[src/rtl/hilo_mdu_if.sv]
// Command/handshake bundle between the EX stage and the HI/LO multiply/divide unit.
interface hilo_mdu_if #(
  parameter int DATA_W = 32
);
  logic              start;
  logic [1:0]        op;
  logic [DATA_W-1:0] src_a;
  logic [DATA_W-1:0] src_b;
  logic              cancel;
  logic              busy;
  logic              stall_req;
  logic              done;

  modport master (
    output start, op, src_a, src_b, cancel,
    input  busy, stall_req, done
  );

  modport slave (
    input  start, op, src_a, src_b, cancel,
    output busy, stall_req, done
  );
endinterface

[src/rtl/hilo_mdu.sv]
// HI/LO unit: owns HI/LO, runs an iterative MULT/MULTU/DIV/DIVU engine and
// merges forwarded/direct writes onto one combinational read port per register.

// Read mux for one architectural register (HI or LO).
// Priority: pending MDU result > youngest fwd stage > same-cycle direct write > register.
module hilo_mdu_rdmux #(
  parameter int DATA_W  = 32,
  parameter int NUM_FWD = 2
) (
  input  logic                      mdu_vld,
  input  logic [DATA_W-1:0]         mdu_data,
  input  logic [NUM_FWD-1:0]        fwd_we,
  input  logic [NUM_FWD*DATA_W-1:0] fwd_data,
  input  logic                      wr_en,
  input  logic [DATA_W-1:0]         wr_data,
  input  logic [DATA_W-1:0]         reg_q,
  output logic [DATA_W-1:0]         rdata
);
  // Walk from oldest to youngest so the lowest-index stage wins.
  always_comb begin
    rdata = reg_q;
    if (wr_en) rdata = wr_data;
    for (int i = NUM_FWD - 1; i >= 0; i--) begin
      if (fwd_we[i]) rdata = fwd_data[i*DATA_W +: DATA_W];
    end
    if (mdu_vld) rdata = mdu_data;
  end
endmodule

module hilo_mdu #(
  parameter int DATA_W  = 32,
  parameter int NUM_FWD = 2
) (
  input  logic                      clk,
  input  logic                      rst,
  hilo_mdu_if.slave                 mdu,
  input  logic                      hi_we,
  input  logic                      lo_we,
  input  logic [DATA_W-1:0]         hi_wdata,
  input  logic [DATA_W-1:0]         lo_wdata,
  input  logic [NUM_FWD-1:0]        fwd_hi_we,
  input  logic [NUM_FWD-1:0]        fwd_lo_we,
  input  logic [NUM_FWD*DATA_W-1:0] fwd_hi_data,
  input  logic [NUM_FWD*DATA_W-1:0] fwd_lo_data,
  output logic [DATA_W-1:0]         hi_rdata,
  output logic [DATA_W-1:0]         lo_rdata
);
  localparam int CNT_W = $clog2(DATA_W);
  localparam int LN_LO = 0;
  localparam int LN_HI = 1;

  typedef enum logic [1:0] {S_IDLE, S_RUN, S_DONE} state_t;

  // Per-operation control fixed at accept.
  typedef struct packed {
    logic is_div;
    logic neg_q;   // negate product (mult) or quotient (div)
    logic neg_r;   // negate remainder
    logic div0;    // divide by zero: bypass the engine result
  } op_ctl_t;

  state_t              state_q, state_d;
  op_ctl_t             ctl_q;
  logic [CNT_W-1:0]    cnt_q;
  logic [2*DATA_W-1:0] acc_q;    // {HI-side partial, LO-side multiplier/quotient}
  logic [DATA_W-1:0]   opb_q;    // multiplicand / divisor magnitude
  logic [DATA_W-1:0]   a_raw_q;  // original dividend for the divide-by-zero result
  logic [DATA_W-1:0]   hi_q, lo_q;

  logic                accept;
  logic                a_neg, b_neg;
  logic [DATA_W-1:0]   a_mag, b_mag;
  logic [DATA_W:0]     mul_sum;
  logic [2*DATA_W-1:0] mul_next;
  logic [DATA_W:0]     div_shift, div_diff;
  logic                div_ok;
  logic [2*DATA_W-1:0] div_next;
  logic [2*DATA_W-1:0] prod;
  logic [DATA_W-1:0]   res_hi, res_lo;
  logic                mdu_wr;

  assign accept = (state_q == S_IDLE) && mdu.start && !mdu.cancel;
  assign mdu_wr = (state_q == S_DONE) && !mdu.cancel;

  // Operand sign handling: signed ops work on magnitudes, sign reapplied at the end.
  always_comb begin
    a_neg = ~mdu.op[0] & mdu.src_a[DATA_W-1];
    b_neg = ~mdu.op[0] & mdu.src_b[DATA_W-1];
    a_mag = a_neg ? -mdu.src_a : mdu.src_a;
    b_mag = b_neg ? -mdu.src_b : mdu.src_b;
  end

  // One radix-2 step of shift-add multiply and restoring divide.
  always_comb begin
    mul_sum   = {1'b0, acc_q[2*DATA_W-1:DATA_W]} + (acc_q[0] ? {1'b0, opb_q} : '0);
    mul_next  = {mul_sum, acc_q[DATA_W-1:1]};
    div_shift = acc_q[2*DATA_W-1:DATA_W-1];
    div_diff  = div_shift - {1'b0, opb_q};
    div_ok    = ~div_diff[DATA_W];
    div_next  = {(div_ok ? div_diff[DATA_W-1:0] : div_shift[DATA_W-1:0]),
                 acc_q[DATA_W-2:0], div_ok};
  end

  // Final result formatting from the engine accumulator.
  always_comb begin
    prod   = ctl_q.neg_q ? -acc_q : acc_q;
    res_hi = prod[2*DATA_W-1:DATA_W];
    res_lo = prod[DATA_W-1:0];
    if (ctl_q.div0) begin
      res_hi = a_raw_q;
      res_lo = '1;
    end else if (ctl_q.is_div) begin
      res_lo = ctl_q.neg_q ? -acc_q[DATA_W-1:0] : acc_q[DATA_W-1:0];
      res_hi = ctl_q.neg_r ? -acc_q[2*DATA_W-1:DATA_W] : acc_q[2*DATA_W-1:DATA_W];
    end
  end

  // State register.
  always_ff @(posedge clk) begin
    if (rst) state_q <= S_IDLE;
    else     state_q <= state_d;
  end

  // Next state and handshake outputs; cancel overrides everything.
  always_comb begin
    state_d        = state_q;
    mdu.busy      = 1'b0;
    mdu.done      = 1'b0;
    mdu.stall_req = 1'b0;
    case (state_q)
      S_IDLE: begin
        if (accept) state_d = S_RUN;
        mdu.stall_req = mdu.start;
      end
      S_RUN: begin
        mdu.busy      = 1'b1;
        mdu.stall_req = 1'b1;
        if (cnt_q == '0) state_d = S_DONE;
      end
      S_DONE: begin
        mdu.done = 1'b1;
        state_d  = S_IDLE;
      end
      default: state_d = S_IDLE;
    endcase
    if (mdu.cancel) state_d = S_IDLE;
  end

  // Engine datapath: load at accept, iterate once per RUN cycle.
  always_ff @(posedge clk) begin
    if (rst) begin
      acc_q   <= '0;
      opb_q   <= '0;
      a_raw_q <= '0;
      ctl_q   <= '0;
      cnt_q   <= '0;
    end else if (accept) begin
      acc_q        <= {{DATA_W{1'b0}}, a_mag};
      opb_q        <= b_mag;
      a_raw_q      <= mdu.src_a;
      ctl_q.is_div <= mdu.op[1];
      ctl_q.neg_q  <= a_neg ^ b_neg;
      ctl_q.neg_r  <= a_neg;
      ctl_q.div0   <= mdu.op[1] && (mdu.src_b == '0);
      cnt_q        <= CNT_W'(DATA_W - 1);
    end else if (state_q == S_RUN) begin
      acc_q <= ctl_q.is_div ? div_next : mul_next;
      cnt_q <= cnt_q - 1'b1;
    end
  end

  // Architectural HI/LO: MDU result beats direct writes (it is the younger op).
  always_ff @(posedge clk) begin
    if (rst) begin
      hi_q <= '0;
      lo_q <= '0;
    end else if (mdu_wr) begin
      hi_q <= res_hi;
      lo_q <= res_lo;
    end else begin
      if (hi_we) hi_q <= hi_wdata;
      if (lo_we) lo_q <= lo_wdata;
    end
  end

  // Per-register read lanes (lane 0 = LO, lane 1 = HI).
  logic [1:0][DATA_W-1:0]         ln_res, ln_wdata, ln_reg, ln_rdata;
  logic [1:0]                     ln_we;
  logic [1:0][NUM_FWD-1:0]        ln_fwd_we;
  logic [1:0][NUM_FWD*DATA_W-1:0] ln_fwd_data;

  always_comb begin
    ln_res[LN_LO]      = res_lo;
    ln_res[LN_HI]      = res_hi;
    ln_wdata[LN_LO]    = lo_wdata;
    ln_wdata[LN_HI]    = hi_wdata;
    ln_reg[LN_LO]      = lo_q;
    ln_reg[LN_HI]      = hi_q;
    ln_we[LN_LO]       = lo_we;
    ln_we[LN_HI]       = hi_we;
    ln_fwd_we[LN_LO]   = fwd_lo_we;
    ln_fwd_we[LN_HI]   = fwd_hi_we;
    ln_fwd_data[LN_LO] = fwd_lo_data;
    ln_fwd_data[LN_HI] = fwd_hi_data;
  end

  for (genvar g = 0; g < 2; g++) begin : g_rd
    hilo_mdu_rdmux #(.DATA_W(DATA_W), .NUM_FWD(NUM_FWD)) u_rdmux (
      .mdu_vld  (state_q == S_DONE),
      .mdu_data (ln_res[g]),
      .fwd_we   (ln_fwd_we[g]),
      .fwd_data (ln_fwd_data[g]),
      .wr_en    (ln_we[g]),
      .wr_data  (ln_wdata[g]),
      .reg_q    (ln_reg[g]),
      .rdata    (ln_rdata[g])
    );
  end

  assign lo_rdata = ln_rdata[LN_LO];
  assign hi_rdata = ln_rdata[LN_HI];
endmodule

[src/flat_wrapper.sv]
// flat-port wrapper written by rule: the top's interface ports become plain ports
module hilo_mdu_flat 
#(
  parameter int DATA_W  = 32,
  parameter int NUM_FWD = 2
)
  (clk, rst, hi_we, lo_we, hi_wdata, lo_wdata, fwd_hi_we, fwd_lo_we, fwd_hi_data, fwd_lo_data, hi_rdata, lo_rdata, mdu_start, mdu_op, mdu_src_a, mdu_src_b, mdu_cancel, mdu_busy, mdu_stall_req, mdu_done);
  hilo_mdu_if #(.DATA_W(DATA_W)) mdu_i ();
  input  logic clk;
  input  logic rst;
  input  logic hi_we;
  input  logic lo_we;
  input  logic [DATA_W-1:0] hi_wdata;
  input  logic [DATA_W-1:0] lo_wdata;
  input  logic [NUM_FWD-1:0] fwd_hi_we;
  input  logic [NUM_FWD-1:0] fwd_lo_we;
  input  logic [NUM_FWD*DATA_W-1:0] fwd_hi_data;
  input  logic [NUM_FWD*DATA_W-1:0] fwd_lo_data;
  output logic [DATA_W-1:0] hi_rdata;
  output logic [DATA_W-1:0] lo_rdata;
  input wire logic [$bits(mdu_i.start)-1:0] mdu_start;
  input wire logic [$bits(mdu_i.op)-1:0] mdu_op;
  input wire logic [$bits(mdu_i.src_a)-1:0] mdu_src_a;
  input wire logic [$bits(mdu_i.src_b)-1:0] mdu_src_b;
  input wire logic [$bits(mdu_i.cancel)-1:0] mdu_cancel;
  output wire logic [$bits(mdu_i.busy)-1:0] mdu_busy;
  output wire logic [$bits(mdu_i.stall_req)-1:0] mdu_stall_req;
  output wire logic [$bits(mdu_i.done)-1:0] mdu_done;
  assign mdu_i.start = mdu_start;
  assign mdu_i.op = mdu_op;
  assign mdu_i.src_a = mdu_src_a;
  assign mdu_i.src_b = mdu_src_b;
  assign mdu_i.cancel = mdu_cancel;
  assign mdu_busy = mdu_i.busy;
  assign mdu_stall_req = mdu_i.stall_req;
  assign mdu_done = mdu_i.done;
  hilo_mdu #(.DATA_W(DATA_W), .NUM_FWD(NUM_FWD)) u_core (.clk(clk), .rst(rst), .mdu(mdu_i), .hi_we(hi_we), .lo_we(lo_we), .hi_wdata(hi_wdata), .lo_wdata(lo_wdata), .fwd_hi_we(fwd_hi_we), .fwd_lo_we(fwd_lo_we), .fwd_hi_data(fwd_hi_data), .fwd_lo_data(fwd_lo_data), .hi_rdata(hi_rdata), .lo_rdata(lo_rdata));
endmodule
[config.mk]
export PLATFORM = ihp-sg13g2
export DESIGN_NAME = hilo_mdu_flat
export DESIGN_NICKNAME = d
export VERILOG_FILES = /design/src/rtl/hilo_mdu_if.sv /design/src/rtl/hilo_mdu.sv /design/src/flat_wrapper.sv
export SDC_FILE = /design/constraint.sdc
export NUM_CORES = 1
export LEC_CHECK = 0
export BUFFER_PORTS_ARGS = -buffer_cell sg13g2_buf_1
export CAP_MARGIN = 20
export CORE_ASPECT_RATIO = 1.2
export CORE_MARGIN = 20
export CORE_UTILIZATION = 65
export CTS_CLUSTER_SIZE = 7
export DETAILED_ROUTE_END_ITERATION = 16
export HOLD_SLACK_MARGIN = 0.08
export PLACE_DENSITY = 0.95
export SETUP_SLACK_MARGIN = 0.5
export SLEW_MARGIN = 10
export SYNTH_ARGS = -nofsm -noshare
export SYNTH_HDL_FRONTEND = slang
export SYNTH_SLANG_ARGS = --single-unit
[constraint.sdc]
create_clock -name clk -period 3.6 [get_ports clk]
set_clock_uncertainty 0.15 [all_clocks]
set_input_delay 0.18 -clock clk [delete_from_list [all_inputs] [get_ports clk]]
set_output_delay 0.18 -clock clk [all_outputs]
set_load 0.05 [all_outputs]
==> metrics.txt <==
R2R Path End u_core.acc_q[61]$_SDFFE_PP0P_; Max Slew Vio Count 0; Startpoint Class register; Setup CP Type reg -> out; area delta synth->final 21.0%; Well Taps 0; final wirelength between 100000 and 150000 um; worst hold start hi_wdata[16]; power per standard cell area 166 nW/um2; Tot GR Track Use 0.205; Worst Hold Class in -> reg; I/O Buffers about 330; sw power ~2000 uW; CP Max Fanout 5; routing usage on Metal4 0.0777; Pint between 5000 and 6000 uW; max_slew headroom 0.822; R2R depth 19; Metal2 Use GR 0.494; CP required roughly 3.3 ns; most frequent cells in the layout buf_1 (642), nor2_1 (382), o21ai_1 (314); setup TNS 0 ns; chip height between 200 and 300 um; Worst Hold End u_core.hi_q[16]$_SDFF_PP0_; fin area approximately 43000 um2; peak supply drop just under 6 mV; unrepaired setup endpoints after global routing true; actual slew at the worst max-slew pin roughly 0.45 ns; outcome complete, no violations; number of global-route vias before repair between 20000 and 25000; Mapped Avg Cell Area between 10 and 15 um2; initial antenna violation count 0; Worst R2R Setup Slack roughly 0.41 ns; yosys warns 1; switching part of the total 0.272; max-fanout violation count 0; CTS Buffer Depth 3; dpl cell area about 39000 um2; first-pass GRT wire length between 150000 and 200000 um; Critical Path AT ~3.0 ns; Max Cap Viol 0; share of the yosys chip area belonging to registers 0.277; Num CTS Buffers 38; Gate power share 0.222; GRT Max-Usage Layer Metal2; # DRC 0; Initial Utilization 0.663; Final GP Congestion ~0.64; Final Hold Vio Count 0; global route overflow 0; Post-Syn Instances 3003; share of layout cells above drive strength 1 0.0363; RR Startpoint u_core.acc_q[0]$_SDFFE_PP0P_; commonest non-fill, non-tap cell in the layout buf_1; leakage 1.07 uW; pin count of the biggest net entering global routing 9; placement row count 67; clock group share of total power 0.319; Synth Register Bits just over 200; register share of total power 0.459; synth unique cells 34; final setup vio count 0; critical path endpoint category output port; fill count roughly 1700; Core Util, Final 0.802; Worst-path clk slew about 0.03 ns; clk root buf buf_8; crit path time final 3.31 ns; DR WL/cell about 38 um; H-tree depth 3; Synth Flop Type dfrbpq_1; Detailed Routing Iterations Pass 1 5; Final HPWL DP 82900 um; crit share post-route 0.918; Antenna diodes 0; Worst-Skew Late Latency about 0.30 ns; Max Clock Freq just over 300 MHz; vias about 29000; Die Width 255 um; # IOs 335; Metal3 GRT Util 0.278; CTS sink count between 200 and 250; CTS tree built; Core ar. ~54000 um2; initial DRC count between 4000 and 5000; Cell Area, Synth 35900 um2; hold depth 4; Vias/cell between 7 and 8; ANT nets after route 0; die area around 76000 um2; Nets about 3900
==> synth_stat cells (all sizes together), types with 31 or more instances <==
cell / n / area share
a21oi: 323 / 0.082
a221oi: 31 / 0.013
a22oi: 85 / 0.026
buf: 373 / 0.078
dfrbpq: 203 / 0.28
inv: 89 / 0.013
mux2: 85 / 0.043
nand2: 294 / 0.059
nand2b: 188 / 0.047
nand3: 57 / 0.014
nor2: 391 / 0.079
nor2b: 41 / 0.010
nor3: 135 / 0.034
o21ai: 314 / 0.079
xnor2: 150 / 0.061
xor2: 62 / 0.025
==> power by group through the flow <==
stage	combinational, uW	sequential, uW	clock [uW]
after floorplan	991	3250	0
after global placement	1220	3310	0
after detailed placement	1280	3320	0
after CTS	1390	3300	2220
after global routing	1670	3320	2350
final	1610	3320	2310
==> kinds of logic (layout without fill, tap and decap cells) <==
kind of cell,count (synthesis),after routing,share of synthesized area
other cells,1,203,0.000202
mux,85,85,0.0429
simple gates,1262,1262,0.295
compound gates,778,778,0.208
flops,203,203,0.277
xor+xnor,212,212,0.0856
buf+inv,462,918,0.0913
==> worst max-delay path by stage <==
stage                                               end                         start  slack (ns)  cells past startpoint
final                                      hi_rdata[29]  u_core.acc_q[3]$_SDFFE_PP0P_        0.29                     17
after global routing                       hi_rdata[29]  u_core.acc_q[3]$_SDFFE_PP0P_        0.22                     17
after CTS                 u_core.acc_q[62]$_SDFFE_PP0P_  u_core.acc_q[0]$_SDFFE_PP0P_        0.50                     17
after detailed placement  u_core.acc_q[60]$_SDFFE_PP0P_  u_core.acc_q[0]$_SDFFE_PP0P_        0.34                     17
after global placement    u_core.acc_q[60]$_SDFFE_PP0P_  u_core.acc_q[0]$_SDFFE_PP0P_        0.49                     17
after floorplan                            hi_rdata[24]  u_core.acc_q[0]$_SDFFE_PP0P_        0.80                     18
==> repair_timing <==
item,in CTS,in global routing
resized for setup,10,69
endpoints found under the setup margin,39,69
endpoints found under the hold margin,118,0
setup buffers,11,33
gates cloned,0,0
pin swaps,8,25
hold buffers,107,0
==> sequential cells by signal, indices dropped and copies added (netlist names) <==
register,flops
u_core.a_raw_q,32
u_core.acc_q,64
u_core.cnt_q,5
u_core.ctl_q,4
u_core.hi_q,32
u_core.lo_q,32
u_core.opb_q,32
u_core.state_q,2
==> critical path: stages (launching register included) <==
cell and delay, ns:
dfrbpq_2 0.21, or4_1 0.27, nor4_2 0.19, nand4_1 0.14, buf_2 0.13, nor4_2 0.19, nand4_1 0.18, buf_4 0.13
a21oi_2 0.12, nand3_1 0.19, buf_1 0.15, nor3_2 0.12, nor2_1 0.09, xnor2_1 0.12, nand2b_1 0.14, a21oi_2 0.12
a21oi_1 0.06, buf_4 0.13
==> routing by layer <==
metal / up-vias / share of wire / wire, um
Metal1: 11300 / - / -
Metal2: 12700 / 0.36 / 49600
Metal3: 4330 / 0.37 / 51000
Metal4: 480 / 0.25 / 35100
Metal5: - / 0.016 / 2250
==> layout make-up <==
cell class / count / area [um2] / share of cell area
repair buffers: 788 / 6990 / 0.161
clock buffers: 41 / 1660 / 0.0382
multi-input cells: 2337 / 22900 / 0.527
inverters: 89 / 486 / 0.0112
flip-flops and latches: 203 / 9950 / 0.229
tie cells: 203 / 1470 / 0.0339
==> through the flow <==
step                      hold slack, ns  instances  total power, uW  setup WS (ns)
after floorplan                    0.123       3205             4240          0.798
after global placement             0.134       3469             4530          0.491
after detailed placement           0.140       3469             4600          0.340
after CTS                         0.0835       3628             6910          0.503
after global routing              0.0810       3661             7330          0.224
final                              0.114       3661             7230          0.295
Power figures use the tool's default switching activity.
